## src/rtl/rf_wport_sched_pkg.sv

```systemverilog
// rtl/rf_wport_sched_pkg.sv - shared constants, types and helpers for the write-port scheduler
package rf_wport_sched_pkg;

  localparam int RF_XLEN   = 32;
  localparam int REG_NUM   = 32;
  localparam int RF_ADDR_W = 5;

  typedef enum logic [1:0] {
    SRC_NONE,
    SRC_WB,
    SRC_FIFO
  } port_src_e;

  // x0 never gets a scoreboard bit, so it maps to an all-zero mask.
  function automatic logic [REG_NUM-1:0] rd_onehot(input logic [RF_ADDR_W-1:0] a);
    rd_onehot = '0;
    if (a != '0) rd_onehot[a] = 1'b1;
  endfunction

endpackage

```

## src/rtl/sync_fifo.sv

```systemverilog
// rtl/sync_fifo.sv - synchronous FIFO with push/pop/full/empty/count
module sync_fifo #(
  parameter int WIDTH = 8,
  parameter int DEPTH = 2
) (
  input  logic                       clk_i,
  input  logic                       rst_i,
  input  logic                       push_i,
  input  logic                       pop_i,
  input  logic [WIDTH-1:0]           wdata_i,
  output logic [WIDTH-1:0]           rdata_o,
  output logic                       full_o,
  output logic                       empty_o,
  output logic [$clog2(DEPTH):0]     count_o
);

  localparam int AW = $clog2(DEPTH);

  logic [WIDTH-1:0] mem_q [DEPTH];
  logic [AW-1:0]    wr_ptr_q, wr_ptr_d;
  logic [AW-1:0]    rd_ptr_q, rd_ptr_d;
  logic [AW:0]      count_q, count_d;
  logic             do_push, do_pop;

  always_comb begin
    full_o   = (count_q == (AW+1)'(DEPTH));
    empty_o  = (count_q == '0);
    count_o  = count_q;
    rdata_o  = mem_q[rd_ptr_q];
    do_push  = push_i && !full_o;
    do_pop   = pop_i && !empty_o;
    wr_ptr_d = wr_ptr_q;
    rd_ptr_d = rd_ptr_q;
    count_d  = count_q;
    // Pointers wrap naturally because DEPTH is a power of two.
    if (do_push) wr_ptr_d = wr_ptr_q + AW'(1);
    if (do_pop)  rd_ptr_d = rd_ptr_q + AW'(1);
    case ({do_push, do_pop})
      2'b10:   count_d = count_q + (AW+1)'(1);
      2'b01:   count_d = count_q - (AW+1)'(1);
      default: count_d = count_q;
    endcase
  end

  always_ff @(posedge clk_i) begin
    if (rst_i) begin
      wr_ptr_q <= '0;
      rd_ptr_q <= '0;
      count_q  <= '0;
    end else begin
      wr_ptr_q <= wr_ptr_d;
      rd_ptr_q <= rd_ptr_d;
      count_q  <= count_d;
    end
  end

  always_ff @(posedge clk_i) begin
    if (do_push) mem_q[wr_ptr_q] <= wdata_i;
  end

endmodule

```

## src/rtl/rf_wport_sched.sv

```systemverilog
// rtl/rf_wport_sched.sv - shares the regfile write port between WB and a long-latency unit, with hazard scoreboard
module rf_wport_sched
  import rf_wport_sched_pkg::*;
#(
  parameter int XLEN       = RF_XLEN,
  parameter int FIFO_DEPTH = 2,
  parameter int STARVE_MAX = 4
) (
  input  logic                 clk_i,
  input  logic                 rst_i,
  input  logic                 wb_we_i,
  input  logic [4:0]           wb_rd_addr_i,
  input  logic [XLEN-1:0]      wb_rd_data_i,
  input  logic                 mc_issue_i,
  input  logic [4:0]           mc_issue_rd_i,
  input  logic                 mc_valid_i,
  input  logic [4:0]           mc_rd_addr_i,
  input  logic [XLEN-1:0]      mc_data_i,
  output logic                 mc_ready_o,
  input  logic [4:0]           dec_rs1_addr_i,
  input  logic [4:0]           dec_rs2_addr_i,
  input  logic [4:0]           dec_rd_addr_i,
  output logic                 dec_stall_o,
  output logic                 wb_hold_o,
  output logic                 rf_we_o,
  output logic [4:0]           rf_rd_addr_o,
  output logic [XLEN-1:0]      rf_rd_data_o
);

  localparam int CW = $clog2(FIFO_DEPTH) + 1;
  localparam int SW = $clog2(STARVE_MAX + 1);
  localparam int EW = RF_ADDR_W + XLEN;

  logic [EW-1:0]        head;
  logic                 fifo_empty, fifo_full;
  logic [CW-1:0]        fifo_count;
  logic                 real_wb, push, pop;
  port_src_e            src;
  logic [RF_ADDR_W-1:0] head_rd;
  logic [XLEN-1:0]      head_data;
  logic [REG_NUM-1:0]   pending_q, pending_d;
  logic [REG_NUM-1:0]   pop_mask, pend_eff;
  logic [SW-1:0]        starve_q, starve_d;
  logic                 hold_q, hold_d;

  sync_fifo #(
    .WIDTH (EW),
    .DEPTH (FIFO_DEPTH)
  ) u_fifo (
    .clk_i   (clk_i),
    .rst_i   (rst_i),
    .push_i  (push),
    .pop_i   (pop),
    .wdata_i ({mc_rd_addr_i, mc_data_i}),
    .rdata_o (head),
    .full_o  (fifo_full),
    .empty_o (fifo_empty),
    .count_o (fifo_count)
  );

  always_comb begin
    head_rd      = head[EW-1:XLEN];
    head_data    = head[XLEN-1:0];
    real_wb      = wb_we_i && (wb_rd_addr_i != '0);
    mc_ready_o   = (fifo_count != CW'(FIFO_DEPTH));
    src          = SRC_NONE;
    if (!rst_i) begin
      if (real_wb)          src = SRC_WB;
      else if (!fifo_empty) src = SRC_FIFO;
    end
    pop          = (src == SRC_FIFO);
    push         = mc_valid_i && mc_ready_o && !rst_i;
    rf_we_o      = 1'b0;
    rf_rd_addr_o = '0;
    rf_rd_data_o = '0;
    case (src)
      SRC_WB: begin
        rf_we_o      = 1'b1;
        rf_rd_addr_o = wb_rd_addr_i;
        rf_rd_data_o = wb_rd_data_i;
      end
      SRC_FIFO: begin
        rf_we_o      = (head_rd != '0);
        rf_rd_addr_o = head_rd;
        rf_rd_data_o = head_data;
      end
      default: ;
    endcase

    // The regfile writes through, so a register retiring this cycle no longer blocks decode.
    pop_mask    = pop ? rd_onehot(head_rd) : '0;
    pend_eff    = pending_q & ~pop_mask & ~REG_NUM'(1);
    dec_stall_o = !rst_i && (pend_eff[dec_rs1_addr_i] || pend_eff[dec_rs2_addr_i] ||
                             pend_eff[dec_rd_addr_i]);

    // Clear first so a same-cycle reissue of the retiring rd keeps its bit.
    pending_d = pending_q & ~pop_mask;
    if (mc_issue_i) pending_d = pending_d | rd_onehot(mc_issue_rd_i);

    starve_d = starve_q;
    hold_d   = 1'b0;
    if (pop) begin
      starve_d = '0;
    end else if (!fifo_empty && real_wb) begin
      if (starve_q == SW'(STARVE_MAX - 1)) begin
        starve_d = '0;
        hold_d   = 1'b1;
      end else begin
        starve_d = starve_q + SW'(1);
      end
    end
    wb_hold_o = hold_q;
  end

  always_ff @(posedge clk_i) begin
    if (rst_i) begin
      pending_q <= '0;
      starve_q  <= '0;
      hold_q    <= 1'b0;
    end else begin
      pending_q <= pending_d;
      starve_q  <= starve_d;
      hold_q    <= hold_d;
    end
  end

endmodule

```

## config.mk

```make
export PLATFORM = asap7
export DESIGN_NAME = rf_wport_sched
export DESIGN_NICKNAME = d
export VERILOG_FILES = /design/src/rtl/rf_wport_sched_pkg.sv /design/src/rtl/sync_fifo.sv /design/src/rtl/rf_wport_sched.sv
export SDC_FILE = /design/constraint.sdc
export NUM_CORES = 1
export LEC_CHECK = 0
export BUFFER_PORTS_ARGS = -buffer_cell BUFx2_ASAP7_75t_R
export CAP_MARGIN = 40
export CORE_MARGIN = 1.5
export CORE_UTILIZATION = 45
export CORNER = TC
export DETAILED_ROUTE_END_ITERATION = 10
export GPL_ROUTABILITY_DRIVEN = 0
export PLACE_DENSITY = 0.66
export SYNTH_ARGS = -nofsm -noshare
export SYNTH_HDL_FRONTEND = slang
export SYNTH_SLANG_ARGS = --single-unit
```

## constraint.sdc

```tcl
# times in ps, capacitances in fF
create_clock -name clk_i -period 743 [get_ports clk_i]
set_input_delay 0 -clock clk_i [delete_from_list [all_inputs] [get_ports clk_i]]
set_output_delay 0 -clock clk_i [all_outputs]
set_load 3 [all_outputs]
```

* Word level (Yosys, flattened, before mapping)
Memory sizes are Yosys's and may differ from the RTL's. A register that Yosys moved wholly into a read port is not among the register bits.
Cells that the tools add are included.
** Storage, ports and cells
- Bits in registers :: 40
- Bits in latches :: 0
- RAM bits :: 74
- ROM bits :: 0
- Memories :: 1
** Cells by class
- $add $sub $neg :: 5
- Multiply operators :: 0
- Div/mod/pow operators :: 0
- Magnitude comparators :: 7
- Eq/ne operators :: 7
- Shift operators :: 0
- Muxes and demuxes :: 28
- Bitwise operators :: 4
- Reductions and logical operators :: 21
** Memories
- u_fifo.mem_q :: words 2, bits a word 37, rd ports 1, clocked after Yosys merged registers in 1, write ports 1, RTL line sync_fifo.sv:19 : logic [WIDTH-1:0] mem_q [DEPTH];
** Operators by type and width (number)
- 2-to-1 mux 32 bit :: 5
- one-hot mux 32 bit (2 select lines) :: 1
- bitwise AND 32 bit :: 1
- inverter 32 bit :: 1
- OR 32 bit :: 1
- < comparator 5 x 6 -> 1 bit, second input constant :: 5
- binary-select mux 1 bit (select 5 bit) :: 3
- nonzero test 5 bit :: 3
- demux 1 bit (select 5 bit) :: 2
- greater-or-equal comparator 5 x 1 -> 1 bit, second input constant :: 2
- 2-to-1 mux 1 bit :: 10
- one-hot mux 5 bit (2 select lines) :: 1
- logical AND 1 bit :: 9
- == test 2 bit, second input constant :: 3
- 2-to-1 mux 2 bit :: 3
- == test 2 x 1 -> 1 bit, second input constant :: 2
- one-hot mux 2 bit (2 select lines) :: 1
- adder 3 x 1 -> 3 bit, second input constant :: 1
- == test 3 x 2 -> 1 bit, second input constant :: 1
- logical NOT 1 bit :: 3
- 2-to-1 mux 3 bit :: 1
- OR reduction 3 bit :: 1
- adder 1 bit, second input constant :: 2
- adder 2 x 1 -> 2 bit, second input constant :: 1
- other kinds (8) :: 9

* Longest topological paths before layout
Gate-level depths: netlist of run 1.
- Depth after elaboration :: 13
- Depth in mapped cells :: 12
- Mapped depth without buffers :: 9

* Hierarchy
Synthesis of run 1 repeated with hierarchy kept, for this count alone.
** Second synthesis, totals
- Cell total of the unflattened synthesis :: 826
- Area total of the unflattened synthesis :: 102.410 um^2
** By module, submodules not included
- sync_fifo :: times used 1, cells an instance 389, area each 51.555 um^2, seq. area each 23.036 um^2
- rf_wport_sched :: times used 1, cells an instance 437, area each 50.855 um^2, seq. area each 10.206 um^2

* Worst setup path after synthesis of run 1
Ideal clock, no wire load.
- Path kind :: register -> output
- From :: register (tool-made name)
- To :: output port dec_stall_o
- Arrival :: 380.9 ps
- Path slack :: 362.1 ps
- Cell stages (with the launch flop) :: 12
- Cells stage by stage :: DFFHQNx1 BUFx4f INVx2 BUFx2 AOI21x1 OR4x1 OA21x2 AND3x1 OR5x1 OA211x2 AO32x1 OA31x2
** RTL lines
- end: declaration :: RTL line rf_wport_sched.sv:23 : output logic dec_stall_o,

==> results of run 1 <==
==> worst paths after layout <==
path	startpoint	endpoint	slack, ps	depth (start not counted)
setup / recovery	flop	dec_stall_o	152	12
hold / removal	mc_issue_rd_i[4]	pending_q[14]	4	6
setup reg to reg	flop	pending_q[26]	360	6
hold reg to reg	starve_q[2]	starve_q[2]	54	1
==> power by group <==
| group | total [mW] | internal, mW | switching (mW) |
|---|---|---|---|
| Sequential | 0.283 | 0.247 | 0.0360 |
| Clock | 0.253 | 0.164 | 0.0897 |
| Combinational | 0.212 | 0.111 | 0.101 |
| Total | 0.748 | 0.521 | 0.227 |
==> critical path, stage by stage (launching register included) <==
cell and delay (ps):
DFFHQNx2 62, BUFx3 50, BUFx16f 43, AND2x2 31
AO211x2 28, AOI211x1 55, AOI21x1 31, AO221x1 35
OA211x2 36, OA33x2 40, AO32x1 33, OA31x2 24
BUFx2 26
==> cells in the final DEF (no fill, tap or decap), types with 5 or more instances in the layout <==
cell type,instances
BUFx2,358
AO21x1,121
DFFHQNx1,113
NOR2x1,102
NAND2x1,91
INVx1,56
AND2x2,47
AO32x1,45
OR3x1,37
AND3x1,24
OA21x2,22
OA211x2,20
BUFx10,17
AOI21x1,16
AND4x1,12
OR2x2,9
OR4x1,9
AO221x1,8
AOI211x1,7
AO22x1,6
OAI21x1,6
OA31x2,5
BUFx24,5
==> sequential cells by signal (all words and copies together) (netlist names), named ones only <==
| name | cells |
|---|---|
| wb_hold_o | 1 |
| u_fifo.count_o | 2 |
| starve_q | 3 |
| u_fifo.rd_ptr_q | 1 |
| u_fifo.wr_ptr_q | 1 |
| pending_q | 31 |
| u_fifo.mem_q | 74 |
==> Yosys cell counts, drive strengths merged (12+ instances only) <==
cell,instances
AND4,12
AO21,121
INV,57
DFFHQN,114
OA21,22
OR3,38
BUF,57
NAND2,91
OA211,20
AO32,45
NOR2,102
AND2,48
AOI21,16
AND3,24
==> cell type report <==
| cell class | count | area share |
|---|---|---|
| multi-input combinational | 612 | 0.453 |
| sequential | 114 | 0.249 |
| timing repair buffer | 363 | 0.205 |
| clock buffer | 24 | 0.0412 |
| tap | 108 | 0.0236 |
| inverter | 57 | 0.0188 |
| clock inverter | 8 | 0.00938 |
==> layer usage <==
layer,track usage,wire length (um),vias up
M7,0,0,-
M3,0.204,1350,678
M1,-,-,3616
M2,0.225,984,4873
M5,0.0230,84,0
M4,0.0473,366,98
M6,0,0,0
==> logic make-up (layout without fill, tap and decap cells) <==
family	after synthesis	after routing	share of synthesized area
simple gates	342	342	0.305
compound gates	267	267	0.292
flops	114	114	0.330
buf+inv	114	452	0.0683
xor+xnor	3	3	0.00478
==> through the flow <==
stage	area (sq um)	utilization	total power, mW	setup WS [ps]
after floorplan	101	-	0.432	362
after global placement	110	0.506	0.462	241
after detailed placement	111	0.511	0.464	250
after CTS	133	0.614	0.746	160
after global routing	134	0.615	0.767	139
final	134	0.615	0.748	152
==> repair_timing <==
action                                  in CTS  in global routing
hold buffers                               214                  4
endpoints found under the setup margin       0                  0
endpoints found under the hold margin      110                  5
==> impl_metrics.tcl, run 1 <==
set metrics [dict create \
    status "completed" \
    grt_max_degree 45 \
    post_cts_resized 0 \
    grt_pass1_vias 8432 \
    async_reset_ff_frac 0 \
    clockRootBuffer "BUFx4" \
    powerDensity_nw_per_um2 5600 \
    tightest_slew_ps 245 \
    clockBufferDepth 2 \
    setup_viol_count_final 0 \
    drv_cap 0 \
    routed_wl_mm 2.78 \
    avgSynthCellArea_sq_um 0.120 \
    insertedDiodeCount 0 \
    slew-limit-headroom 0.236 \
    syn-num-nets 939 \
    grt_usage 0.103 \
    clk_latency_ps 84 \
    holdWs_ps 3.55 \
    stdcell_count 1286 \
    clkTransAtPathRegs_ps 16 \
    pin_count 140 \
    dieArea_sq_um 323 \
    routed-via-count 9265 \
    period_needed_ps 591 \
    antenna_left 0 \
    layout-drive-gt1-share 0.436 \
    row_count 54 \
    wire_per_inst_um 2.16 \
    port_buffers 139 \
    grt-ovfl-total 0 \
    ys.flop_type "DFFHQNx1" \
    cp.arrival_ps 591 \
    path_class "flop to output port" \
    fillers 1157 \
    synth_cells 840 \
    synth_area_leader_cell "DFFHQNx1" \
    synth_top_area_frac 0.330 \
    fmax_mhz 1690 \
    final_nets 1264 \
    grt_pass1_wl_mm 4.29 \
    synth_area_leaders "DFFHQNx1, AO21x1, NOR2x1" \
    hpwl_mm 1.86 \
    dp_cells 1036 \
    start_kind "flop" \
    critPathRequiredTime_ps 743 \
    die_x_um 18.0 \
    p_leak_nw 119 \
    yosysUniqueCellTypes 38 \
    die_y_um 18.0 \
    ff_latch_area_sq_um 33.3 \
    core_sq_um 217 \
    dr.first_iter.drc_count 229 \
    hold_violations 0 \
    cts_tree "done" \
    area.growth.synth_to_final_pct 32.7 \
    initial_utilization 0.463 \
    endpoint_kind "output port" \
    drc 0 \
    vdd_drop_max_mv 2.23 \
    synth-warning-count 1 \
    fin_crit_sh 0.796 \
    postCtsSetupBuffers 0 \
    critPathMaxFanout 33 \
    drv_slew 0 \
    synth-seq-cells 114 \
    finalSetupTns_ps 0 \
    rsz0062_at_grt "false" \
    clock_skew_ps 5.48 \
    ys_seq_area_frac 0.330 \
    clock-sinks 114 \
    holdCritPathClass "input pin to flop" \
    numCtsBuffers 17 \
    multi_input_comb_area_sq_um 60.6 \
    netlist_area_sq_um 101 \
    viasPerCell 7.20 \
    cts.htree.levels 4 \
    dr.pass1.iters 6 \
]
(Power assumes the default switching activity.)
==> inputs of run 2 (changes only) <==
--- a/config.mk
+++ b/config.mk
@@ -12,7 +12,7 @@
 export CORNER = TC
 export DETAILED_ROUTE_END_ITERATION = 10
 export GPL_ROUTABILITY_DRIVEN = 0
-export PLACE_DENSITY = 0.66
+export PLACE_DENSITY = 0.68
 export SYNTH_ARGS = -nofsm -noshare
 export SYNTH_HDL_FRONTEND = slang
 export SYNTH_SLANG_ARGS = --single-unit
==> constraint.sdc (replaced) <==
# times in ps, capacitances in fF
create_clock -name clk_i -period 530 [get_ports clk_i]
set_input_delay 0 -clock clk_i [delete_from_list [all_inputs] [get_ports clk_i]]
set_output_delay 0 -clock clk_i [all_outputs]
set_load 3 [all_outputs]
==> impl_metrics.tcl, run 2 (synthesized netlist as in run 1, its figures left out) <==
set metrics [dict create \
    status "completed" \
    endpoint_kind "output port" \
    pin_count 140 \
    numCtsBuffers 17 \
    fin_crit_sh 0.962 \
    route.m4.wl_um 417 \
    cts.htree.levels 4 \
    grt_usage 0.104 \
    start_kind "flop" \
    clkTransAtPathRegs_ps 15 \
    clockRootBuffer "BUFx4" \
    reg_top3 "u_fifo.mem_q: 74 flops, pending_q: 31 flops, starve_q: 3 flops" \
    cts_tree "done" \
    layout-drive-gt1-share 0.437 \
    viasPerCell 7.31 \
    dr.pass1.iters 4 \
    holdCritPathClass "input pin to flop" \
    hold_violations 0 \
    pre_cts_ws_ps 80.3 \
    initial_utilization 0.463 \
    dieArea_sq_um 323 \
    wl_m2_um 974 \
    clockBufferDepth 2 \
    clock_skew_ps 4.73 \
    path_class "flop to output port" \
    powerDensity_nw_per_um2 7960 \
    clock-sinks 114 \
    routed-via-count 9403 \
    wire_per_inst_um 2.18 \
    layout_commonest_cell "BUFx2" \
    worst_slack_ps 20.1 \
    grt_pass1_wl_mm 4.38 \
    finalSetupTns_ps 0 \
    slew-limit-headroom 0.239 \
    die_y_um 18.0 \
    drv_slew 0 \
    clk_latency_ps 83 \
    grt_max_degree 75 \
    p_leak_nw 118 \
    critPathRequiredTime_ps 530 \
    dr.first_iter.drc_count 232 \
    area.growth.synth_to_final_pct 32.1 \
    period_needed_ps 510 \
    rsz0062_at_grt "false" \
    die_x_um 18.0 \
    grt-ovfl-total 0 \
    hpwl_mm 1.86 \
    row_count 54 \
    vdd_drop_max_mv 2.95 \
    drc 0 \
    drv_cap 0 \
    port_buffers 139 \
    fmax_mhz 1960 \
    final_nets 1265 \
    antenna_left 0 \
    grt_pass1_vias 8781 \
    core_sq_um 217 \
    insertedDiodeCount 0 \
    layout_common_cells "BUFx2, AO21x1, DFFHQNx1" \
    tightest_slew_ps 244 \
    top_register "u_fifo.mem_q" \
    wl_m3_mm 1.32 \
    setup_viol_count_final 0 \
    routed_wl_mm 2.80 \
    largest_reg_flops 74 \
    critPathMaxFanout 10 \
    cp.arrival_ps 510 \
]
==> run 2: power by group <==
| group | switching (mW) | total (mW) | internal [mW] |
|---|---|---|---|
| Clock | 0.124 | 0.363 | 0.239 |
| Combinational | 0.143 | 0.298 | 0.156 |
| Sequential | 0.0512 | 0.397 | 0.346 |
| Total | 0.318 | 1.06 | 0.741 |
==> run 2: critical path, stage by stage, from the launching register on <==
cell and delay [ps]:
DFFHQNx2 77, BUFx4f 34, OR3x1 35, OAI21x1 16, AND4x1 51, AO21x1 43
OR2x2 29, AOI211x1 17, OR4x1 40, AO32x1 33, OA31x2 24, BUFx2 24
==> run 2: final timing paths <==
kind	startpoint	to	slack, ps	cells past startpoint
worst max-delay path	flop	dec_stall_o	20	11
worst min-delay path	wb_we_i	starve_q[1]	5	5
worst max register to register	u_fifo.count_o[1]	u_fifo.mem_q[0][29]	190	7
worst min register to register	starve_q[2]	starve_q[2]	54	1
==> run 2: metal layers <==
| layer | vias up | share of wire | track usage |
|---|---|---|---|
| M4 | 109 | 0.15 | 0.0474 |
| M3 | 754 | 0.47 | 0.207 |
| M1 | 3618 | - | - |
| M2 | 4922 | 0.35 | 0.224 |
| M6 | 0 | 0 | 0 |
| M7 | - | 0 | 0 |
| M5 | 0 | 0.032 | 0.0288 |
==> run 2: layout make-up <==
| class | instances | area [sq um] |
|---|---|---|
| inverter | 57 | 2.51 |
| timing repair buffer | 364 | 26.8 |
| multi-input combinational | 612 | 60.6 |
| clock inverter | 8 | 1.02 |
| fill | 1084 | 84.2 |
| sequential | 114 | 33.3 |
| clock buffer | 24 | 5.73 |
| tap | 108 | 3.15 |
==> run 2: per-stage QoR <==
step	instances	total power, mW	hold slack (ps)	utilization	cell area (sq um)
after CTS	1285	1.06	1.39	0.612	133
after global placement	1036	0.647	26.3	0.507	110
final	1287	1.06	4.58	0.612	133
after detailed placement	1036	0.648	26.7	0.507	110
after global routing	1287	1.09	2.10	0.612	133
after floorplan	840	0.606	8.20	-	101
==> run 2: repair_timing <==
action                                 in CTS  in global routing
gates resized for setup                     0                  0
hold buffers                              216                  0
endpoints found under the hold margin     112                  0
setup buffers                               1                  2
pin swaps                                   0                  0
setup endpoints to repair                   1                  1
==> inputs of run 3 (changes only) <==
--- a/config.mk
+++ b/config.mk
@@ -5,6 +5,7 @@
 export SDC_FILE = /design/constraint.sdc
 export NUM_CORES = 1
 export LEC_CHECK = 0
+export ABC_AREA = 1
 export BUFFER_PORTS_ARGS = -buffer_cell BUFx2_ASAP7_75t_R
 export CAP_MARGIN = 40
 export CORE_MARGIN = 1.5
@@ -12,7 +13,8 @@
 export CORNER = TC
 export DETAILED_ROUTE_END_ITERATION = 10
 export GPL_ROUTABILITY_DRIVEN = 0
-export PLACE_DENSITY = 0.68
+export GPL_TIMING_DRIVEN = 0
+export PLACE_DENSITY = 0.76
 export SYNTH_ARGS = -nofsm -noshare
 export SYNTH_HDL_FRONTEND = slang
 export SYNTH_SLANG_ARGS = --single-unit
==> impl_metrics.tcl, run 3 <==
set metrics [dict create \
    synth_top_area_frac 0.321 \
    critPathMaxFanout 10 \
    clk_latency_ps 82 \
    setup_viol_count_final 0 \
    slew-limit-headroom 0.606 \
    layout_commonest_cell "BUFx2" \
    dp_cells 1136 \
    routed-via-count 9400 \
    dr.first_iter.drc_count 124 \
    pin_count 140 \
    hpwl_mm 2.07 \
    crit_chain "BUFx6f -> OAI21x1 -> INVx2 -> NAND2x2 -> NOR2x1 -> AOI21x1 -> OAI21x1 -> AOI21x1 -> OAI21x1 -> NAND2x1 -> NAND2x1 -> NAND2x1 -> NOR2x1 -> AOI21x1 -> BUFx2" \
    cts.htree.levels 4 \
    crit_path_max_incr_delay_ps 75 \
    layout_common_cells "BUFx2, AO21x1, DFFHQNx1" \
    clockBufferDepth 2 \
    antenna_left 0 \
    fillers 1106 \
    clockRootBuffer "BUFx4" \
    dieArea_sq_um 330 \
    yosysUniqueCellTypes 22 \
    initial_utilization 0.461 \
    critPathRequiredTime_ps 530 \
    top_register "u_fifo.mem_q" \
    cp.arrival_ps 486 \
    routed_wl_mm 2.85 \
    synth_area_leader_cell "DFFHQNx1" \
    yosys-top-cells-count "AO21x1, DFFHQNx1, NAND2x1, INVx1" \
    path_class "flop to output port" \
    row_count 55 \
    area.growth.synth_to_final_pct 29.6 \
    reg_top3 "u_fifo.mem_q: 74 flops, pending_q: 31 flops, starve_q: 3 flops" \
    drv_slew 0 \
    largest_reg_flops 74 \
    powerDensity_nw_per_um2 7730 \
    start_kind "flop" \
    grt_pass1_wl_mm 4.44 \
    dpl_cell_area_sq_um 116 \
    dr.pass1.iters 4 \
    synth-warning-count 1 \
    clock_skew_ps 4.66 \
    rsz0062_at_grt "false" \
    stdcell_count 1342 \
    numCtsBuffers 17 \
    endpoint_kind "output port" \
    drv_cap 0 \
    async_reset_ff_frac 0 \
    wl_m3_mm 1.39 \
    post_cts_resized 0 \
    syn-num-nets 994 \
    holdCritPathClass "input pin to flop" \
    ys_seq_area_frac 0.321 \
    viasPerCell 7.00 \
    drc 0 \
    finalSetupTns_ps 0 \
    core_sq_um 225 \
    period_needed_ps 486 \
    cts_tree "done" \
    grt_pass1_vias 8883 \
    ys.flop_type "DFFHQNx1" \
    reg2reg_slack_ps 157 \
    synth.most_common_cell "AO21x1" \
    wl_m2_um 967 \
    cp_slowest_cell "DFFHQNx1" \
    final_nets 1319 \
    clkTransAtPathRegs_ps 13 \
    synth_area_leaders "DFFHQNx1, AO21x1, AOI21x1" \
    hold_buffers 175 \
    netlist_area_sq_um 103 \
    status "completed" \
    grt_max_degree 17 \
    die_y_um 18.2 \
    insertedDiodeCount 0 \
    port_buffers 131 \
    p_leak_nw 117 \
    vdd_drop_max_mv 2.66 \
    postCtsSetupBuffers 0 \
    layout-drive-gt1-share 0.399 \
    fin_crit_sh 0.917 \
    die_x_um 18.2 \
    final_cell_area_sq_um 134 \
    tightest_slew_ps 126 \
    hold_violations 0 \
    route.m4.wl_um 375 \
    avgSynthCellArea_sq_um 0.116 \
    grt_usage 0.106 \
    fmax_mhz 2060 \
    wire_per_inst_um 2.13 \
    synth-seq-cells 114 \
    clock-sinks 114 \
    synth_cells 895 \
    grt-ovfl-total 0 \
]
-- run 3: cell count changes in the layout (fill, tap and decap cells not counted), moves of 9 or more --
cell / change
OR4x1: -9
OAI21x1: +39
AOI21x1: +72
AND3x1: +24
BUFx2: +13
OA21x2: +23
OA211x2: -19
AND4x1: -12
OR3x1: -36
NOR2x1: -14
AND2x2: -14
INVx1: +36
-- run 3: layout make-up --
| cell class | count | area (sq um) | area share |
|---|---|---|---|
| Multi-Input combinational cell | 621 | 60.9 | 0.455 |
| Inverter | 96 | 4.26 | 0.0318 |
| Sequential cell | 114 | 33.2 | 0.248 |
| Timing Repair Buffer | 306 | 22.3 | 0.166 |
| Tap cell | 110 | 3.21 | 0.0239 |
| Clock buffer | 30 | 5.06 | 0.0377 |
| Buffer | 64 | 4.99 | 0.0372 |
| Clock inverter | 1 | 0.0729 | 0.000544 |
-- run 3: worst max-delay path: cells and delay by family (launching register included) --
family	cells	cell delay, ps
buf+inv	3	86
flops	1	75
simple gates	6	113
compound gates	6	126
-- run 3: kinds of logic after synthesis --
logic type,synth area share
flops,0.321
xor+xnor,0.00155
compound gates,0.341
simple gates,0.246
buf+inv,0.0894
-- run 3: final timing paths --
kind	startpoint	end	cells after the start
setup reg to reg	u_fifo.count_o[1]	u_fifo.mem_q[1][27]	11
setup / recovery	flop	dec_stall_o	15
hold reg to reg	starve_q[2]	starve_q[2]	2
hold / removal	wb_we_i	starve_q[0]	6
-- run 3: power breakdown --
part           switching, mW  total [mW]  internal, mW
sequential            0.0345       0.387         0.352
combinational          0.188       0.360         0.171
clock                  0.102       0.290         0.188
-- run 3: layer usage --
metal,vias to the layer above,share of wire,track usage
M5,0,0.041,0.0334
M2,4921,0.34,0.222
M4,105,0.13,0.0414
M6,0,0,0
M1,3659,-,-
M3,715,0.49,0.219
M7,-,0,0
-- run 3: stage by stage --
step	setup WS (ps)	utilization	power (mW)	hold slack (ps)
floorplan	182	-	0.646	6.11
global placement	133	0.517	0.700	26.4
detailed placement	130	0.517	0.703	26.5
CTS	42.3	0.597	1.03	0.158
global route	14.9	0.597	1.06	0.592
finish	44.0	0.597	1.04	2.71
